--- config.mk ---
export PLATFORM = asap7
export DESIGN_NAME = multi_clock_gater
export DESIGN_NICKNAME = d
export VERILOG_FILES = /design/src/rtl/multi_clock_gater_pkg.sv /design/src/rtl/multi_clock_gater.sv
export SDC_FILE = /design/constraint.sdc
export NUM_CORES = 1
export LEC_CHECK = 0
export ABC_AREA = 1
export BUFFER_PORTS_ARGS = -buffer_cell BUFx2_ASAP7_75t_R
export CORE_MARGIN = 2.5
export CORE_UTILIZATION = 30
export CORNER = TC
export DETAILED_ROUTE_END_ITERATION = 10
export SLEW_MARGIN = 10
export SYNTH_ARGS = -nofsm -noshare
export SYNTH_HDL_FRONTEND = slang
export SYNTH_SLANG_ARGS = --single-unit
--- constraint.sdc ---
# times in ps, capacitances in fF
create_clock -name clk -period 390 [get_ports clk]
set_input_delay 78 -clock clk [delete_from_list [all_inputs] [get_ports clk]]
set_output_delay 78 -clock clk [all_outputs]
set_load 0.5 [all_outputs]
--- src/rtl/multi_clock_gater_pkg.sv ---
// Shared power-mode encoding for the clock gater and its requesters.

package multi_clock_gater_pkg;

    // Per-domain power mode; 2'b11 is unassigned and read as NORMAL by consumers
    typedef enum logic [1:0] {
        SHUTDOWN = 2'b00,
        LP       = 2'b01,
        NORMAL   = 2'b10
    } powermode_t;

endpackage

--- src/rtl/multi_clock_gater.sv ---
// Multi-channel glitch-free clock divider/gater. Each channel owns a power
// mode, a divide counter and a registered output clock. Mode changes are
// deferred to a falling edge of the channel clock so no runt pulse escapes.

module multi_clock_gater
    import multi_clock_gater_pkg::*;
#(
    parameter int unsigned NCH         = 4,
    parameter int unsigned CW          = 4,
    parameter int unsigned NORMAL_DIV  = 0,
    parameter int unsigned LP_DIV      = 1,
    parameter int unsigned WAKE_CYCLES = 3
) (
    input  logic                 clk,
    input  logic                 rst_n,
    input  logic       [NCH-1:0] req_valid,
    input  powermode_t [NCH-1:0] p_req,
    output logic       [NCH-1:0] req_ready,
    output logic       [NCH-1:0] oclk,
    output powermode_t [NCH-1:0] cur_mode,
    output logic       [NCH-1:0] active
);

    localparam logic [CW-1:0] NORMAL_CNT = CW'(NORMAL_DIV);
    localparam logic [CW-1:0] LP_CNT     = CW'(LP_DIV);
    localparam logic [CW-1:0] WAKE_LAST  = CW'(WAKE_CYCLES - 1);

    typedef enum logic [1:0] {
        ST_OFF   = 2'b00,
        ST_WAKE  = 2'b01,
        ST_RUN   = 2'b10,
        ST_DRAIN = 2'b11
    } state_t;

    for (genvar g = 0; g < NCH; g++) begin : g_ch
        state_t        state;
        logic [CW-1:0] cnt;
        powermode_t    pend;
        powermode_t    mode_q;
        logic          oclk_q;
        logic          active_q;
        logic [CW-1:0] div_c;
        powermode_t    req_mode_c;
        logic          ready_c;
        logic          accept_c;
        logic          tick_c;

        // Divider select, request normalisation and handshake decode
        always_comb begin
            div_c      = (mode_q == NORMAL) ? NORMAL_CNT : LP_CNT;
            req_mode_c = ((p_req[g] == SHUTDOWN) || (p_req[g] == LP)) ? p_req[g] : NORMAL;
            ready_c    = (state == ST_OFF) || (state == ST_RUN);
            accept_c   = req_valid[g] && ready_c;
            tick_c     = (cnt == div_c);
        end

        // Channel FSM: wake settle, divide/toggle, drain to a falling edge
        always_ff @(posedge clk or negedge rst_n) begin
            if (!rst_n) begin
                state    <= ST_OFF;
                cnt      <= '0;
                pend     <= SHUTDOWN;
                mode_q   <= SHUTDOWN;
                oclk_q   <= 1'b0;
                active_q <= 1'b0;
            end else begin
                active_q <= (state == ST_RUN) || (state == ST_DRAIN);
                unique case (state)
                    ST_OFF: begin
                        oclk_q <= 1'b0;
                        cnt    <= '0;
                        if (accept_c && (req_mode_c != SHUTDOWN)) begin
                            pend  <= req_mode_c;
                            state <= ST_WAKE;
                        end
                    end
                    ST_WAKE: begin
                        oclk_q <= 1'b0;
                        if (cnt == WAKE_LAST) begin
                            mode_q <= pend;
                            cnt    <= '0;
                            state  <= ST_RUN;
                        end else begin
                            cnt <= cnt + CW'(1);
                        end
                    end
                    ST_RUN: begin
                        if (tick_c) begin
                            oclk_q <= ~oclk_q;
                            cnt    <= '0;
                        end else begin
                            cnt <= cnt + CW'(1);
                        end
                        if (accept_c && (req_mode_c != mode_q)) begin
                            pend  <= req_mode_c;
                            state <= ST_DRAIN;
                        end
                    end
                    ST_DRAIN: begin
                        // Keep the old divider until the falling toggle, then switch
                        if (tick_c) begin
                            oclk_q <= ~oclk_q;
                            cnt    <= '0;
                            if (oclk_q) begin
                                if (pend == SHUTDOWN) begin
                                    mode_q <= SHUTDOWN;
                                    state  <= ST_OFF;
                                end else begin
                                    mode_q <= pend;
                                    state  <= ST_RUN;
                                end
                            end
                        end else begin
                            cnt <= cnt + CW'(1);
                        end
                    end
                    default: state <= ST_OFF;
                endcase
            end
        end

        assign req_ready[g] = ready_c;
        assign oclk[g]      = oclk_q;
        assign cur_mode[g]  = mode_q;
        assign active[g]    = active_q;
    end

endmodule

==> flow_summary.yaml, run 1 <==
routing:
  drt_wl_total_microns: 772
  vias: 2841
  via_per_inst: 5.69
  wire_per_inst_microns: 1.55
  drt_iter0_drc: 59
  ant_nets: 0
  drc_errors: 0
  firstDrtPassIters: 2
power_and_ir_drop:
  power_density_nw_per_um2: 19000
  power_leakage_nw: 31.2
  max-vdd-ir-drop_uv: 3160
yosys:
  ys_dominant_reg_cell: "DFFASRHQNx1"
  yosys.area.top_type: "DFFASRHQNx1"
  synth_common_cells: "DFFASRHQNx1, INVx1, NAND2x1, OAI21x1, NOR2x1"
  synth.most_common_cell: "DFFASRHQNx1"
  yosys_warnings: 1
  avgSynthCellArea_sq_um: 0.134
  ys_ff_latch: 48
  synth_seq_area_share_pct: 39.8
  synth_cell_types: 30
  syn_inst: 340
  netlist.area_leader.share_pct: 39.8
  netlist_area_sq_um: 45.7
  synth.area.top_cells: "DFFASRHQNx1, OAI21x1, AOI21x1"
  async_flop_share_pct: 100
sta:
  hold_viol: 0
  rsz0062_at_grt: "no"
  finalSetupViolCount: 0
  tightest_slew_ps: 225
  slew_viol_final: 0
  fin_tns_setup_ps: 0
  clock_skew_ps: 4.39
  holdWs_ps: 36.7
  relSlewSlack_pct: 29.7
  final_period_minus_worst_setup_slack_ps: 270
  fmax_mhz: 3700
  min_period_over_period_pct: 69.3
cells_and_area:
  diodes: 0
  nNetsFinal: 424
  fillCellCount: 728
  area_growth_pct: 13.9
  fin_area_sq_um: 52.1
  stdcell_count: 499
  drive_above_1_share_pct: 26.0
clocking:
  holdBufCountCts: 0
  postCtsSetupBuffers: 0
  htree_levels: 2
  clk_pin_slew_ps: 30
  worstSkewPairLatency_ps: 61
  cts_resized: 0
  cts_buffers: 5
  root_buffer: "BUFx4"
  tritoncts: "built"
  cts_sinks: 48
  clk_path_buf_depth: 2
critical_path:
  start_kind: "flop"
  crit_type: "flop to primary output"
  r2r_cells: 6
  r2r_slack_ps: 143
  critPathCaptureType: "primary output"
  r2r_start: "g_ch[1].state[0]"
  r2r-end: "g_ch[1].cnt[2]"
  crit_arrival_ps: 192
  path_cells: "INVx3 -> BUFx2"
  required_ps: 312
  slowest_stage: "DFFASRHQNx1"
  critPathMaxFanout: 4
  cpPeakStageDelay_ps: 89
die:
  die_y_microns: 17.3
  core_area_sq_um: 146
  dieArea_sq_um: 301
  io-pin-count: 34
  row_count: 44
  initial_utilization_pct: 31.4
  die-width_microns: 17.3
hold_path:
  hold_depth: 3
  min_to: "g_ch[2].pend[1]"
  hp-start: "p_req[5]"
  hp-class: "input pin to flop"
grt:
  grt_overflow_total: 0
  grt_pass1_wl_microns: 1320
  grt_start_max_net_pins: 49
  grt_pass1_vias: 2755
  grt_use_total_pct: 3.35
placed_design:
  numPortBuffers: 33
  dp.cells: 491
  dp_hpwl_microns: 610
  place.gp.congestion: 0.487
  postPlaceCellArea_sq_um: 51.2
flow_run:
  drv_cap: 0
run_status:
  outcome: "finished, final reports clean"
-- worst max-delay path by stage --
stage | endpoint | start
floorplan | g_ch[3].mode_q[0] | g_ch[3].cnt[0]
global placement | g_ch[3].pend[1] | p_req[7]
detailed placement | g_ch[3].pend[1] | p_req[7]
CTS | cur_mode[3] | g_ch[1].mode_q[1]
global route | cur_mode[3] | g_ch[1].mode_q[1]
finish | cur_mode[3] | g_ch[1].mode_q[1]
-- power breakdown --
part	switching, mW	internal, mW	total (mW)
Clock	0.0510	0.0346	0.0856
Sequential	0.0941	0.238	0.332
Combinational	0.327	0.244	0.571
Total	0.472	0.516	0.988
-- cells by family after synthesis --
logic type | share of synthesized area [%]
XOR/XNOR | 3.16
other | 0.0957
flip-flops | 39.8
AO/OA/AOI/OAI | 20.4
buffers and inverters | 10.3
AND/OR/NAND/NOR | 26.3
-- flip-flops by register name, indices dropped and copies added, names as in the netlist --
signal	count
g_ch.state	8
g_ch.pend	8
g_ch.active_q	4
g_ch.oclk_q	4
g_ch.mode_q	8
g_ch.cnt	16
-- cell usage in the layout (no fill, tap or decap), drive strengths merged, types with 17 or more instances in the layout --
master,n
OAI21,32
TIEHI,48
AO21,17
NAND2,39
INV,63
NOR2,31
DFFASRHQN,48
AOI21,26
BUF,39
-- layer usage --
metal	routed length, microns	GRT usage, %	vias to the layer above
M1	-	-	1150
M6	0	0	0
M4	59	1.72	21
M3	367	6.11	74
M2	322	7.27	1596
M7	0	0	-
M5	23	1.32	0
-- per-stage QoR --
stage | utilization, % | setup WS, ps | power [mW]
CTS | 35.7 | 114 | 1.00
floorplan | - | 158 | 0.858
global placement | 35.2 | 131 | 0.911
finish | 35.7 | 120 | 0.988
global route | 35.7 | 107 | 1.04
detailed placement | 35.2 | 129 | 0.915
-- critical path: cells and delay by family (launching register included) --
kind	cells	cell delay (ps)
flip-flops	1	89
buffers and inverters	2	43
-- layout make-up --
class                   count  area [sq um]  share of cell area (%)
inverters                  61          3.15                    6.05
clock buffers               6         0.685                    1.32
multi-input cells         213          22.8                    43.8
flip-flops and latches     48          18.2                    35.0
well taps                  88          2.57                    4.93
tie cells                  48          2.10                    4.03
clock inverters             2         0.175                   0.336
repair buffers             33          2.41                    4.62
Power figures use the tool's default switching activity.
==> run 2, diff against run 1 <==
==> constraint.sdc (replaced) <==
# times in ps, capacitances in fF
create_clock -name clk -period 280 [get_ports clk]
set_input_delay 56 -clock clk [delete_from_list [all_inputs] [get_ports clk]]
set_output_delay 56 -clock clk [all_outputs]
set_load 0.5 [all_outputs]
==> run 2 against run 1 <==
Net effect:
- critical endpoint unchanged
- sequential share of layout area is 0.26 points lower
- first-iteration DRC count is 25% higher
- combinational power is 42% higher
- die area stayed put
==> flow_summary.yaml, run 2 (synthesized netlist as in run 1, its figures left out) <==
flow_run:
  drv_cap: 0
cells_and_area:
  diodes: 0
  area_growth_pct: 14.7
  nNetsFinal: 427
  top_register: "g_ch.cnt"
  drive_above_1_share_pct: 26.6
  fillCellCount: 710
  final_util_pct: 36.0
  most-common-layout-cells: "DFFASRHQNx1, TIEHIx1, INVx1, BUFx2"
  largest_register_ffs: 16
  fin_area_sq_um: 52.4
power_and_ir_drop:
  p_sw_mw: 0.656
  finalPower_mw: 1.39
  p_int_mw: 0.734
  pwr-share-comb_pct: 58.3
  max-vdd-ir-drop_uv: 4260
  clockPowerShare_pct: 9.0
  power_density_nw_per_um2: 26500
  seq_power_share_pct: 32.7
  power_leakage_nw: 31.7
  p_sw_share_pct: 47.2
die:
  die-width_microns: 17.3
  io-pin-count: 34
  die_y_microns: 17.3
  core_area_sq_um: 146
  initial_utilization_pct: 31.4
  row_count: 44
  dieArea_sq_um: 301
sta:
  finalSetupViolCount: 0
  tightest_slew_ps: 122
  relSlewSlack_pct: 61.8
  rsz0062_at_grt: "no"
  hold_viol: 0
  clock_skew_ps: 3.78
  min_period_over_period_pct: 88.2
  fin_tns_setup_ps: 0
  fmax_mhz: 4050
  slew_viol_final: 0
  final_period_minus_worst_setup_slack_ps: 247
grt:
  grt_use_total_pct: 3.28
  grt_overflow_total: 0
  grt_start_max_net_pins: 26
  grt_pass1_vias: 2728
  grt_pass1_wl_microns: 1290
critical_path:
  crit_path_start: "g_ch[1].mode_q[1]"
  critPathMaxFanout: 4
  required_ps: 224
  critPathCaptureType: "primary output"
  r2r_start: "g_ch[3].cnt[0]"
  crit_type: "flop to primary output"
  r2r_cells: 6
  r2r_slack_ps: 36
  crit_arrival_ps: 191
  r2r-end: "g_ch[3].mode_q[1]"
  start_kind: "flop"
routing:
  vias: 2808
  firstDrtPassIters: 4
  via_per_inst: 5.59
  drt_iter0_drc: 74
  ant_nets: 0
  wire_per_inst_microns: 1.54
  drc_errors: 0
  drt_wl_total_microns: 771
clocking:
  tritoncts: "built"
  cts_buffers: 5
  htree_levels: 2
  holdBufCountCts: 0
  cts_resized: 0
  cts_sinks: 48
  clk_path_buf_depth: 2
  postCtsSetupBuffers: 0
  clk_pin_slew_ps: 27
  worstSkewPairLatency_ps: 60
  root_buffer: "BUFx4"
run_status:
  outcome: "finished, final reports clean"
placed_design:
  dp_hpwl_microns: 627
  postPlaceCellArea_sq_um: 51.5
  place.gp.congestion: 0.490
  numPortBuffers: 33
hold_path:
  hp-class: "input pin to async pin"
==> run 2: changes by cell type in the layout (fill, tap and decap cells not counted), sizes merged <==
| cell | previous run | this run |
|---|---|---|
| BUF | 39 | 43 |
| INV | 63 | 62 |
==> run 2: critical path, stage by stage (launching register included) <==
cell and delay, ps:
DFFASRHQNx1 88, INVx3 21, BUFx2 22
==> run 2: power groups by stage <==
| stage | clock network [mW] | registers (mW) | logic, mW |
|---|---|---|---|
| floorplan | 0 | 0.429 | 0.765 |
| global placement | 0 | 0.463 | 0.813 |
| detailed placement | 0 | 0.463 | 0.821 |
| CTS | 0.129 | 0.457 | 0.823 |
| global route | 0.136 | 0.465 | 0.865 |
| finish | 0.125 | 0.455 | 0.811 |
==> run 2: worst max path at each step <==
stage / to / slack (ps) / cells after the start
6_report: cur_mode[3] / 33 / 2
4_1_cts: cur_mode[2] / 29 / 2
2_1_floorplan: g_ch[3].mode_q[0] / 48 / 6
3_5_place_dp: g_ch[1].state[0] / 34 / 6
3_3_place_gp: g_ch[1].state[0] / 36 / 6
5_1_grt: cur_mode[3] / 24 / 2
==> run 2: metal layers <==
| layer | GRT usage [%] | vias to the layer above | wire length, microns |
|---|---|---|---|
| M1 | - | 1156 | - |
| M2 | 7.24 | 1553 | 329 |
| M3 | 5.96 | 74 | 358 |
| M4 | 1.66 | 25 | 58 |
| M5 | 1.21 | 0 | 25 |
| M6 | 0 | 0 | 0 |
| M7 | 0 | - | 0 |
==> run 2: metrics by stage <==
step	setup WS, ps	hold slack [ps]	std cells
3_5_place_dp	34.0	61.3	494
4_1_cts	28.7	8.33	502
3_3_place_gp	36.2	60.4	494
5_1_grt	23.7	9.37	502
6_report	33.0	7.88	502
2_1_floorplan	47.7	34.8	387
==> run 2: cell type report <==
| type | instances | area, sq um | share of cell area, % |
|---|---|---|---|
| Tie cell | 48 | 2.10 | 4.00 |
| Sequential cell | 48 | 18.2 | 34.7 |
| Clock inverter | 1 | 0.0729 | 0.139 |
| Clock buffer | 7 | 0.860 | 1.64 |
| Timing Repair Buffer | 36 | 2.73 | 5.20 |
| Multi-Input combinational cell | 213 | 22.8 | 43.4 |
| Inverter | 61 | 3.15 | 6.00 |
| Tap cell | 88 | 2.57 | 4.89 |
